File: config.mk
export PLATFORM = asap7
export DESIGN_NAME = user_module_preamble_tx
export DESIGN_NICKNAME = d
export VERILOG_FILES = /design/src/rtl/user_module_preamble_tx_pkg.sv /design/src/rtl/user_module_preamble_tx_if.sv /design/src/rtl/user_module_preamble_tx_bit_timer.sv /design/src/rtl/user_module_preamble_tx.sv
export SDC_FILE = /design/constraint.sdc
export NUM_CORES = 1
export LEC_CHECK = 0
export BUFFER_PORTS_ARGS = -buffer_cell BUFx2_ASAP7_75t_R
export CORE_MARGIN = 1
export CORE_UTILIZATION = 57
export CORNER = BC
export DETAILED_ROUTE_END_ITERATION = 6
export GPL_TIMING_DRIVEN = 0
export PLACE_DENSITY = 0.84
export SETUP_SLACK_MARGIN = 30.0
export SLEW_MARGIN = 15
export SYNTH_ARGS = -nofsm -noshare
export SYNTH_HDL_FRONTEND = slang
export SYNTH_SLANG_ARGS = --single-unit
File: constraint.sdc
# times in ps, capacitances in fF
create_clock -name io_in -period 245 [get_ports io_in]
set_clock_uncertainty 10 [all_clocks]
set_input_delay 49 -clock io_in [delete_from_list [all_inputs] [get_ports io_in]]
set_output_delay 49 -clock io_in [all_outputs]
set_load 2 [all_outputs]
File: src/rtl/user_module_preamble_tx_pkg.sv
// Shared definitions for the 1-0-1 preamble serial transmitter.
// The package holds the frame states, the marker pattern and the io bit map.
package preamble_tx_pkg;

   localparam int unsigned DATA_W = 4;
   localparam logic [2:0]  PREAMBLE = 3'b101;

   // io_in bit map
   localparam int unsigned CLK_BIT  = 0;
   localparam int unsigned RSTN_BIT = 1;
   localparam int unsigned SEND_BIT = 2;
   localparam int unsigned PAR_BIT  = 3;
   localparam int unsigned DATA_LSB = 4;

   // io_out bit map
   localparam int unsigned TX_BIT   = 0;
   localparam int unsigned BUSY_BIT = 1;
   localparam int unsigned DONE_BIT = 2;
   localparam int unsigned SYNC_BIT = 3;
   localparam int unsigned DQ_LSB   = 4;

   typedef enum logic [2:0] {
      IDLE = 3'd0,
      PRE  = 3'd1,
      DATA = 3'd2,
      PAR  = 3'd3,
      GAP  = 3'd4
   } state_t;

   function automatic logic even_par(input logic [DATA_W-1:0] d);
      return ^d;
   endfunction

endpackage

File: src/rtl/user_module_preamble_tx_if.sv
// Handshake between the frame FSM and its bit timer.
// restart realigns the baud counter at accept; bit_tick marks the last cycle of a bit.
interface user_module_preamble_tx_if;

   logic restart;
   logic bit_tick;

   modport master (
      output restart,
      input  bit_tick
   );

   modport slave (
      input  restart,
      output bit_tick
   );

endinterface

File: src/rtl/user_module_preamble_tx_bit_timer.sv
// Baud down-counter: bit_tick is high in the last cycle of each BAUD_DIV-cycle bit.
// Reloads on every bit boundary and on restart, so bit lengths never drift.
module tx_bit_timer #(
   parameter int unsigned BAUD_DIV = 1
) (
   input  logic                        i_clk,
   input  logic                        i_rst_n,
   user_module_preamble_tx_if.slave    tmr
);

   localparam logic [3:0] RELOAD = 4'(BAUD_DIV - 1);

   logic [3:0] r_cnt;

   always_ff @(posedge i_clk) begin
      if (!i_rst_n) begin
         r_cnt <= '0;
      end else if (tmr.restart || (r_cnt == '0)) begin
         r_cnt <= RELOAD;
      end else begin
         r_cnt <= r_cnt - 4'd1;
      end
   end

   // A restart cycle is never a bit boundary, whatever the counter holds.
   assign tmr.bit_tick = (r_cnt == '0) && !tmr.restart;

endmodule

File: src/rtl/user_module_preamble_tx.sv
// TinyTapeout-slot serial transmitter: 1-0-1 preamble, 4-bit payload LSB first,
// optional even-parity bit and one idle gap bit; all outputs are registered.
module user_module_preamble_tx #(
   parameter logic [2:0]  PREAMBLE = 3'b101,
   parameter int unsigned BAUD_DIV = 1
) (
   input  logic [7:0] io_in,
   output logic [7:0] io_out
);

   import preamble_tx_pkg::*;

   logic              w_clk;
   logic              w_rst_n;
   logic              w_send;
   logic              w_par_en;
   logic [DATA_W-1:0] w_data;

   assign w_clk    = io_in[CLK_BIT];
   assign w_rst_n  = io_in[RSTN_BIT];
   assign w_send   = io_in[SEND_BIT];
   assign w_par_en = io_in[PAR_BIT];
   assign w_data   = io_in[DATA_LSB +: DATA_W];

   state_t            r_state;
   state_t            w_state_nx;
   logic [1:0]        r_bit;
   logic [1:0]        w_bit_nx;
   logic [DATA_W-1:0] r_data_q;
   logic [DATA_W-1:0] w_data_nx;
   logic              r_par_q;
   logic              w_par_nx;
   logic              r_send_prev;
   logic              r_tx;
   logic              w_tx_nx;
   logic              r_busy;
   logic              r_done;
   logic              r_sync;
   logic              w_accept;
   logic              w_tick;

   user_module_preamble_tx_if tmr_if ();

   assign w_accept       = (r_state == IDLE) && w_send && !r_send_prev;
   assign tmr_if.restart = w_accept;
   assign w_tick         = tmr_if.bit_tick;

   tx_bit_timer #(
      .BAUD_DIV (BAUD_DIV)
   ) u_bit_timer (
      .i_clk   (w_clk),
      .i_rst_n (w_rst_n),
      .tmr     (tmr_if.slave)
   );

   always_comb begin
      w_state_nx = r_state;
      w_bit_nx   = r_bit;
      w_data_nx  = r_data_q;
      w_par_nx   = r_par_q;
      unique case (r_state)
         IDLE: begin
            if (w_accept) begin
               w_state_nx = PRE;
               w_bit_nx   = '0;
               w_data_nx  = w_data;
               w_par_nx   = w_par_en;
            end
         end
         PRE: begin
            if (w_tick) begin
               if (r_bit == 2'd2) begin
                  w_state_nx = DATA;
                  w_bit_nx   = '0;
               end else begin
                  w_bit_nx = r_bit + 2'd1;
               end
            end
         end
         DATA: begin
            if (w_tick) begin
               if (r_bit == 2'(DATA_W - 1)) begin
                  w_state_nx = r_par_q ? PAR : GAP;
                  w_bit_nx   = '0;
               end else begin
                  w_bit_nx = r_bit + 2'd1;
               end
            end
         end
         PAR: begin
            if (w_tick) w_state_nx = GAP;
         end
         GAP: begin
            if (w_tick) w_state_nx = IDLE;
         end
         default: begin
            w_state_nx = IDLE;
            w_bit_nx   = '0;
         end
      endcase
   end

   // tx is computed from the next state so the line changes on the same edge as the state.
   always_comb begin
      w_tx_nx = 1'b0;
      case (w_state_nx)
         PRE:     w_tx_nx = PREAMBLE[2'd2 - w_bit_nx];
         DATA:    w_tx_nx = w_data_nx[w_bit_nx];
         PAR:     w_tx_nx = even_par(w_data_nx);
         default: w_tx_nx = 1'b0;
      endcase
   end

   always_ff @(posedge w_clk) begin
      if (!w_rst_n) begin
         r_state     <= IDLE;
         r_bit       <= '0;
         r_data_q    <= '0;
         r_par_q     <= 1'b0;
         r_send_prev <= 1'b1;
         r_tx        <= 1'b0;
         r_busy      <= 1'b0;
         r_done      <= 1'b0;
         r_sync      <= 1'b0;
      end else begin
         r_state     <= w_state_nx;
         r_bit       <= w_bit_nx;
         r_data_q    <= w_data_nx;
         r_par_q     <= w_par_nx;
         r_send_prev <= w_send;
         r_tx        <= w_tx_nx;
         r_busy      <= (w_state_nx != IDLE);
         r_sync      <= (w_state_nx == PRE);
         r_done      <= (r_state == GAP) && (w_state_nx == IDLE);
      end
   end

   always_comb begin
      io_out                      = '0;
      io_out[TX_BIT]              = r_tx;
      io_out[BUSY_BIT]            = r_busy;
      io_out[DONE_BIT]            = r_done;
      io_out[SYNC_BIT]            = r_sync;
      io_out[DQ_LSB +: DATA_W]    = r_data_q;
   end

endmodule

==> summary.txt, run 1 <==
flops & latches, synth: 19
Avg Cell Area, Syn: 0.129 sq um
Final HPWL DP: 213 microns
outcome: did not finish
mapped cell area: 17.4 sq um
Exit stage: 4_1_cts
# resized after CTS: 100
Die X: 7.52 microns
post-synthesis cell type count: 34
RD Place Congestion: 0.492
ys flop type: DFFHQNx1
Synth top area share: 0.319
biggest area consumer among synthesized cells: DFFHQNx1
io pins: 16
Synth area leaders: DFFHQNx1 32%, AND2x2 8.6%, XNOR2x2 5.5%, NAND2x1 5.0%, AO21x1 4.0%
count leader, synth: DFFHQNx1
register area share after synthesis: 0.319
PortBufs: 8
synth warn: 1
Run Error: [ERROR DPL-0038] Utilization greater than 100%, impossible to legalize
num rows: 20
Mapped Cells: 135
Post-CTS Setup Repair Bufs: 21
hold-fix buffers at CTS: 0
syn nets: 143
initial core utilization: 0.590
ys async rst share: 0
Die Ht: 7.52 microns
placed cell area: 19.1 sq um
synth cell count leaders: 19 x DFFHQNx1, 17 x AND2x2, 13 x INVx1
placed cell count: 183
through the flow:
stage | hold WS [ps] | util | worst slack, ps
after floorplan | -0.813 | - | -15.9
after global placement | -0.813 | 0.649 | -15.9
after detailed placement | -0.813 | 0.649 | -15.9
cell families after synthesis:
kind of cell / Yosys count / share of synthesized area
flops: 19 / 0.319
simple gates: 56 / 0.312
compound gates: 26 / 0.194
xor+xnor: 8 / 0.0747
buf+inv: 26 / 0.101
==> run 2, diff against run 1 <==
--- a/config.mk
+++ b/config.mk
@@ -6,13 +6,12 @@
 export NUM_CORES = 1
 export LEC_CHECK = 0
 export BUFFER_PORTS_ARGS = -buffer_cell BUFx2_ASAP7_75t_R
-export CORE_MARGIN = 1
-export CORE_UTILIZATION = 57
+export CORE_AREA = 1 1 9.1 9.3
 export CORNER = BC
 export DETAILED_ROUTE_END_ITERATION = 6
+export DIE_AREA = 0 0 10.1 10.3
 export GPL_TIMING_DRIVEN = 0
-export PLACE_DENSITY = 0.84
-export SETUP_SLACK_MARGIN = 30.0
+export PLACE_DENSITY_LB_ADDON = 0.15
 export SLEW_MARGIN = 15
 export SYNTH_ARGS = -nofsm -noshare
 export SYNTH_HDL_FRONTEND = slang
==> run 2 against run 1 <==
  * Synthesized cell count did not move
  * The flow now finishes, with violations (negative hold slack, negative setup slack)
  * Synthesized area did not move
==> summary.txt, run 2 <==
post-layout instance area: 29.8 sq um
WHS: -28.4 ps
failing checks: negative hold slack, negative setup slack
drt drc: 0
Max VDD drop: 9110 uV
via count: 1945
ys async rst share: 0
CP most frequent cell: BUFx3
Total Power: 1690 uW
placed cell area: 19.7 sq um
flops & latches, synth: 19
Worst Path Buf+Inv: 5
Iter 0 DRT Violations: 81
Worst-Skew Late Latency: 36 ps
initial core utilization: 0.266
CP max FO: 3
post-DR vias/cell: 6.12
Max-cap violations: 0
synth cell count leaders: 19 x DFFHQNx1, 17 x AND2x2, 13 x INVx1
Synth area leaders: DFFHQNx1 32%, AND2x2 8.6%, XNOR2x2 5.5%, NAND2x1 5.0%, AO21x1 4.0%
total track usage: 0.0909
count leader, synth: DFFHQNx1
post-synthesis cell type count: 34
GR Overflow Total: 0
Detailed Route WL: 548 microns
Largest stage delay, worst path: 22 ps
Fillers: 308
num rows: 30
Regs by FF count: r_data_q: 4 flops, u_bit_timer.r_cnt: 4 flops, r_state: 3 flops
slowest CP cell: OR3x1
Mapped Cells: 135
Crit Path Class: clock port to register
mapped cell area: 17.4 sq um
share of post-route cells with drive strength above 1: 0.694
outcome: complete, but fails checks
DR pass1 iterations: 2
Layout Nets: 240
Leak: 0.0198 uW
Startpoint Class: clock port
Ant. Diodes: 0
hold-fix buffers at CTS: 0
WP data arrival: 294 ps
Hold Vio Cnt, Final: 2
register area share after synthesis: 0.319
Die Ht: 10.3 microns
core box area: 65.2 sq um
synth warn: 1
Die X: 10.1 microns
Synth top area share: 0.319
Final HPWL DP: 247 microns
Final Worst Setup Slack: -31.9 ps
Final Slew Violations: 0
biggest area consumer among synthesized cells: DFFHQNx1
clock transition at the registers of the reported paths: 27 ps
first-pass GRT wire length: 877 microns
CTS tree: built
largest net degree at the start of global routing: 12
power per cell area: 56700 nW/um^2
RSZ-0062 raised after global routing: true
CP top delay family: buffers and inverters
Rel. slew slack: 0.869
Worst Hold Class: clock port to register
nature of the critical path endpoint: register
Die ar.: 104 sq um
io pins: 16
detailed-route wire length per cell: 1.72 microns
syn nets: 143
Tightest Pin Transition: 42.0 ps
most common cell after layout, fill and taps aside: BUFx2
RD Place Congestion: 0.479
vias in the first global route: 2784
most frequent cells in the layout: 96 x BUFx2, 21 x BUFx3, 19 x DFFHQNx1, 17 x AND2x2, 14 x INVx1
endpoints failing setup: 7
WP data required: 262 ps
Avg Cell Area, Syn: 0.129 sq um
ys flop type: DFFHQNx1
crit path cell chain: BUFx12f > AND3x1 > BUFx3 > OR3x1 > BUFx3 > AND3x4 > BUFx6f > OAI21x1 > BUFx3 > OA211x2 > OA211x2
PortBufs: 8
Post-DRT Antenna Nets: 0
P&R area growth vs syn: 71.4%
run 2: cell counts after synthesis:
Identical to the previous run, type by type.
run 2: logic make-up after synthesis:
group,after synthesis,share of synthesized area
AO/OA/AOI/OAI,26,0.194
flip-flops,19,0.319
XOR/XNOR,8,0.0747
buffers and inverters,26,0.101
AND/OR/NAND/NOR,56,0.312
run 2: final cells by class:
cell class	count	area (sq um)	area share
Tap cell	60	1.75	0.0588
Clock buffer	108	9.33	0.314
Buffer	10	0.991	0.0333
Clock inverter	2	0.0875	0.00294
Timing Repair Buffer	14	1.11	0.0372
Inverter	15	0.714	0.0240
Multi-Input combinational cell	90	10.2	0.344
Sequential cell	19	5.54	0.186
run 2: repair_timing:
action,in CTS,in global routing
endpoints found under the setup margin,21,14
resized for setup,23,1
setup buffers,6,6
gates cloned,0,0
pin swaps,7,2
run 2: worst register-to-register path: cells and delay by family (launching register included):
kind | cells | stage delay (ps)
compound gates | 1 | 20
buf+inv | 5 | 68
simple gates | 5 | 98
flops | 1 | 53
run 2: final timing paths:
| check | startpoint | end | slack [ps] | depth (start not counted) |
|---|---|---|---|---|
| max | io_in[2] | r_tx | -32 | 11 |
| min | io_in[3] | r_par_q | -28 | 1 |
| min reg2reg | u_bit_timer.r_cnt[0] | u_bit_timer.r_cnt[0] | 39 | 1 |
| max reg2reg | u_bit_timer.r_cnt[0] | r_sync | -11 | 11 |
run 2: per-stage QoR:
stage / util / worst slack (ps) / std cells / TNS (ps)
2_1_floorplan: - / -15.9 / 135 / -15.9
3_3_place_gp: 0.302 / -15.9 / 203 / -15.9
3_5_place_dp: 0.302 / -15.9 / 203 / -15.9
4_1_cts: 0.449 / -31.9 / 313 / -102
5_1_grt: 0.457 / -35.5 / 318 / -134
6_report: 0.457 / -31.9 / 318 / -110
run 2: metal layers:
metal,wire length [microns],share of wire,global-route usage
M2,133,0.24,0.0651
M3,200,0.36,0.0588
M4,107,0.20,0.159
M5,97,0.18,0.207
M6,1,0.0018,0.00641
M7,6,0.011,0.00935
run 2: power breakdown:
part / internal, uW / switching, uW
sequential: 146 / 0
combinational: 0 / 0
clock: 1000 / 539
total: 1150 / 539
No activity file was read; power rests on OpenSTA's default activity.
==> run 3, diff against run 2 <==
--- a/config.mk
+++ b/config.mk
@@ -12,6 +12,7 @@
 export DIE_AREA = 0 0 10.1 10.3
 export GPL_TIMING_DRIVEN = 0
 export PLACE_DENSITY_LB_ADDON = 0.15
+export SKIP_LAST_GASP = 1
 export SLEW_MARGIN = 15
 export SYNTH_ARGS = -nofsm -noshare
 export SYNTH_HDL_FRONTEND = slang
==> run 3 against run 2 <==
  * The run still ends with negative hold slack, negative setup slack unresolved
  * Sequential cell count is the same
  * Sequential share of layout area is essentially flat
  * Global-route usage unchanged
  * First-iteration DRC count fell by 8.6%
  * Clock power about the same
  * Die area stayed put
  * Clock-buffer cell count did not move
  * Critical path type unchanged
  * Largest cell class unchanged
  * Largest power group unchanged
==> summary.txt, run 3 (synthesis results as in run 2) <==
outcome: complete, but fails checks
failing checks: negative hold slack, negative setup slack
Largest stage delay, worst path: 22 ps
crit path cell chain: BUFx12f > AND3x1 > BUFx3 > OR3x1 > BUFx3 > AND3x4 > BUFx6f > OAI21x1 > BUFx3 > OA211x2 > OA211x2
Die X: 10.1 microns
reg2reg setup slack: -12 ps
power per cell area: 56600 nW/um^2
detailed-route wire length per cell: 1.72 microns
share of post-route cells with drive strength above 1: 0.694
vias in the first global route: 2784
Reg2Reg Depth: 11
num rows: 30
Crit Path Class: clock port to register
largest net degree at the start of global routing: 12
initial core utilization: 0.266
P&R area growth vs syn: 71.3%
first-pass GRT wire length: 877 microns
Tightest Pin Transition: 40.5 ps
Final HPWL DP: 247 microns
Rel. slew slack: 0.873
endpoints failing setup: 7
Max VDD drop: 9080 uV
DR pass1 iterations: 2
RD Place Congestion: 0.479
WHS: -28.5 ps
slowest CP cell: OR3x1
core box area: 65.2 sq um
Regs by FF count: r_data_q: 4 flops, u_bit_timer.r_cnt: 4 flops, r_state: 3 flops
Total Power: 1680 uW
hold-fix buffers at CTS: 0
Hold Vio Cnt, Final: 2
Max-cap violations: 0
GR Overflow Total: 0
most common cell after layout, fill and taps aside: BUFx2
Worst-Skew Late Latency: 36 ps
drt drc: 0
placed cell count: 203
PortBufs: 8
io pins: 16
nature of the critical path endpoint: register
most frequent cells in the layout: 97 x BUFx2, 20 x BUFx3, 19 x DFFHQNx1, 17 x AND2x2, 14 x INVx1
Worst Hold Class: clock port to register
R2R Path Start: u_bit_timer.r_cnt[0]
clock transition at the registers of the reported paths: 27 ps
Detailed Route WL: 547 microns
post-DR vias/cell: 6.15
WHS Endpoint: r_par_q
CP max FO: 3
Post-DRT Antenna Nets: 0
Final Slew Violations: 0
total track usage: 0.0909
hold path cells: 1
Iter 0 DRT Violations: 74
CP most frequent cell: BUFx3
Startpoint Class: clock port
Leak: 0.0198 uW
Die Ht: 10.3 microns
via count: 1956
RSZ-0062 raised after global routing: true
Setup WS pre-CTS: -15.9 ps
WP data arrival: 294 ps
Reg-to-Reg End: r_sync
Final Worst Setup Slack: -32.0 ps
Ant. Diodes: 0
WP data required: 262 ps
non-filler cells, final: 318
hold_sp: io_in[3]
Layout Nets: 240
Die ar.: 104 sq um
CTS tree: built
## run 3: cell types whose count changed in the layout (fill, tap and decap cells not counted)
cell,change
BUFx3,-1
BUFx2,+1
## run 3: layout make-up
class / count / area (sq um)
Fill cell: 308 / 35.4
Multi-Input combinational cell: 90 / 10.2
Clock buffer: 108 / 9.32
Sequential cell: 19 / 5.54
Tap cell: 60 / 1.75
Timing Repair Buffer: 14 / 1.11
Buffer: 10 / 0.991
Inverter: 15 / 0.714
Clock inverter: 2 / 0.0875
## run 3: repair_timing
action,CTS,global route
gates resized for setup,23,0
endpoints found under the setup margin,21,14
pin swaps,7,1
setup buffers,6,6
## run 3: per-layer routing
layer	wire length, microns	GRT usage	share of wire	vias to the layer above
M4	111	0.159	0.20	176
M1	-	-	-	671
M5	99	0.207	0.18	11
M6	1	0.00641	0.0018	6
M3	199	0.0588	0.36	286
M7	6	0.00935	0.011	-
M2	129	0.0651	0.24	806
## run 3: critical path, delay by kind of cell
kind / cells / cell delay (ps)
buffers and inverters: 5 / 67
AND/OR/NAND/NOR: 3 / 55
AO/OA/AOI/OAI: 3 / 48
## run 3: worst max path at each step
| stage | start | end | slack, ps |
|---|---|---|---|
| after floorplan | io_in[2] | r_tx | -16 |
| after global placement | io_in[2] | r_tx | -16 |
| after detailed placement | io_in[2] | r_tx | -16 |
| after CTS | io_in[2] | r_tx | -32 |
| after global routing | io_in[2] | r_tx | -36 |
| final | io_in[2] | r_tx | -32 |
## run 3: power breakdown
group | total [uW] | switching (uW) | internal, uW
Sequential | 146 | 0 | 146
Combinational | 0.00591 | 0 | 0
Clock | 1540 | 539 | 1000
## run 3: stage by stage
step           utilization  cell area [sq um]  setup TNS [ps]
2_1_floorplan            -               17.4           -15.9
3_3_place_gp         0.302               19.7           -15.9
3_5_place_dp         0.302               19.7           -15.9
4_1_cts              0.449               29.3            -102
5_1_grt              0.456               29.7            -135
6_report             0.456               29.7            -110
==> run 4, diff against run 3 <==
--- a/config.mk
+++ b/config.mk
@@ -8,6 +8,7 @@
 export BUFFER_PORTS_ARGS = -buffer_cell BUFx2_ASAP7_75t_R
 export CORE_AREA = 1 1 9.1 9.3
 export CORNER = BC
+export CTS_BUF_LIST = BUFx4_ASAP7_75t_R BUFx8_ASAP7_75t_R BUFx16f_ASAP7_75t_R
 export DETAILED_ROUTE_END_ITERATION = 6
 export DIE_AREA = 0 0 10.1 10.3
 export GPL_TIMING_DRIVEN = 0
==> run 4 against run 3 <==
  * The flow still finishes with violations (negative hold slack, negative setup slack)
  * Highest routed layer unchanged
  * Global-route usage increased by 0.22 points
  * Sequential share of layout area decreased by 1.3 points
  * Final cell count decreased by 1.3%
  * Register-to-register slack improved by 12 ps
  * Clock-buffer cell count decreased by 6
  * Critical path depth unchanged
  * Utilization increased by 3.4 points
  * Setup slack got worse by 0.28 ps
  * Final area increased by 7.5%
==> summary.txt, run 4 (synthesis results as in run 2) <==
Die Ht: 10.3 microns
Iter 0 DRT Violations: 41
Total Power: 2020 uW
drt drc: 0
io pins: 16
post-DR vias/cell: 6.25
Max VDD drop: 9910 uV
crit path cell chain: BUFx12f > AND3x4 > BUFx6f > OR3x1 > BUFx3 > AND3x4 > BUFx6f > OAI21x1 > BUFx4f > OA211x2 > OA211x2
Post-DRT Antenna Nets: 0
Die ar.: 104 sq um
detailed-route wire length per cell: 1.76 microns
Layout Nets: 236
hold-fix buffers at CTS: 0
P&R area growth vs syn: 84.0%
Rel. slew slack: 0.876
Leak: 0.0223 uW
RD Place Congestion: 0.479
via count: 1963
Setup WS pre-CTS: -15.9 ps
nature of the critical path endpoint: register
final setup TNS: -58.2 ps
Startpoint Class: clock port
Worst-Skew Late Latency: 39 ps
initial core utilization: 0.266
Crit Path Class: clock port to register
WHS: -33.3 ps
Final Slew Violations: 0
Fillers: 298
Worst Hold Class: clock port to register
Max-cap violations: 0
Regs by FF count: r_data_q: 4 flops, u_bit_timer.r_cnt: 4 flops, r_state: 3 flops
slowest CP cell: OR3x1
power per cell area: 63300 nW/um^2
outcome: complete, but fails checks
sequential cell area: 5.54 sq um
Final HPWL DP: 247 microns
Final Worst Setup Slack: -32.3 ps
Die X: 10.1 microns
post-layout instance area: 32.0 sq um
Detailed Route WL: 553 microns
share of post-route cells with drive strength above 1: 0.689
failing checks: negative hold slack, negative setup slack
largest net degree at the start of global routing: 12
placed cell area: 19.7 sq um
Hold Vio Cnt, Final: 2
wire length on M3: 194 microns
Largest stage delay, worst path: 21 ps
RSZ-0062 raised after global routing: true
most common cell after layout, fill and taps aside: BUFx4
most frequent cells in the layout: 76 x BUFx4, 19 x DFFHQNx1, 15 x INVx1, 15 x AND2x2, 14 x BUFx2
endpoints failing setup: 4
WP data required: 268 ps
clock transition at the registers of the reported paths: 18 ps
Tightest Pin Transition: 39.7 ps
area of the multi-input gates: 10.5 sq um
num rows: 30
Ant. Diodes: 0
DR pass1 iterations: 4
GR Overflow Total: 0
first-pass GRT wire length: 878 microns
WP data arrival: 300 ps
total track usage: 0.0931
vias in the first global route: 2758
core box area: 65.2 sq um
WL M2: 128 microns
M4 WL: 113 microns
PortBufs: 8
CTS tree: built
CP max FO: 3
==> run 4: cell count changes in the layout (fill, tap and decap cells not counted), moves of 2 or more <==
cell | previous run | this run
BUFx2 | 97 | 14
BUFx4 | 0 | 76
BUFx3 | 20 | 12
BUFx6f | 7 | 13
BUFx4f | 3 | 6
INVx2 | 2 | 5
AND2x2 | 17 | 15
AND2x4 | 0 | 2
==> run 4: worst paths after layout <==
path / from / to / slack, ps / cells after the start
worst max-delay path: io_in[2] / r_tx / -32 / 11
worst min-delay path: io_in[3] / r_par_q / -33 / 1
worst max register to register: r_state[1] / r_tx / 0.6 / 10
worst min register to register: u_bit_timer.r_cnt[0] / u_bit_timer.r_cnt[0] / 38 / 1
==> run 4: where the power goes <==
group	leakage, uW	switching, uW	internal [uW]	total, uW
Clock	0.0141	560	1320	1880
Combinational	0.00570	0	0	0.00570
Sequential	0.00252	0	146	146
Total	0.0223	560	1460	2020
==> run 4: cell type report <==
class,count,area share
Sequential cell,19,0.173
Timing Repair Buffer,12,0.0292
Clock inverter,6,0.00958
Inverter,15,0.0224
Clock buffer,102,0.352
Tap cell,60,0.0547
Multi-Input combinational cell,90,0.328
Buffer,10,0.0310
==> run 4: timing repair <==
item | CTS | global route
gates resized for setup | 33 | 4
endpoints found under the setup margin | 32 | 16
pin swaps | 10 | 5
endpoints found under the hold margin | 0 | 0
setup buffers | 12 | 3
==> run 4: critical path: cells and delay by family <==
| family | cells | cell delay [ps] |
|---|---|---|
| AO/OA/AOI/OAI | 3 | 50 |
| AND/OR/NAND/NOR | 3 | 59 |
| buffers and inverters | 5 | 66 |
==> run 4: routing by layer <==
metal / up-vias / global-route usage / part of all wire
M7: - / 0.0165 / 0.024
M6: 10 / 0.0147 / 0.013
M5: 16 / 0.205 / 0.17
M4: 170 / 0.158 / 0.20
M3: 281 / 0.0609 / 0.35
M2: 822 / 0.0670 / 0.23
M1: 664 / - / -
==> run 4: stage by stage <==
stage | util | cells
6_report | 0.490 | 314
5_1_grt | 0.490 | 314
2_1_floorplan | - | 135
4_1_cts | 0.495 | 317
3_3_place_gp | 0.302 | 203
3_5_place_dp | 0.302 | 203
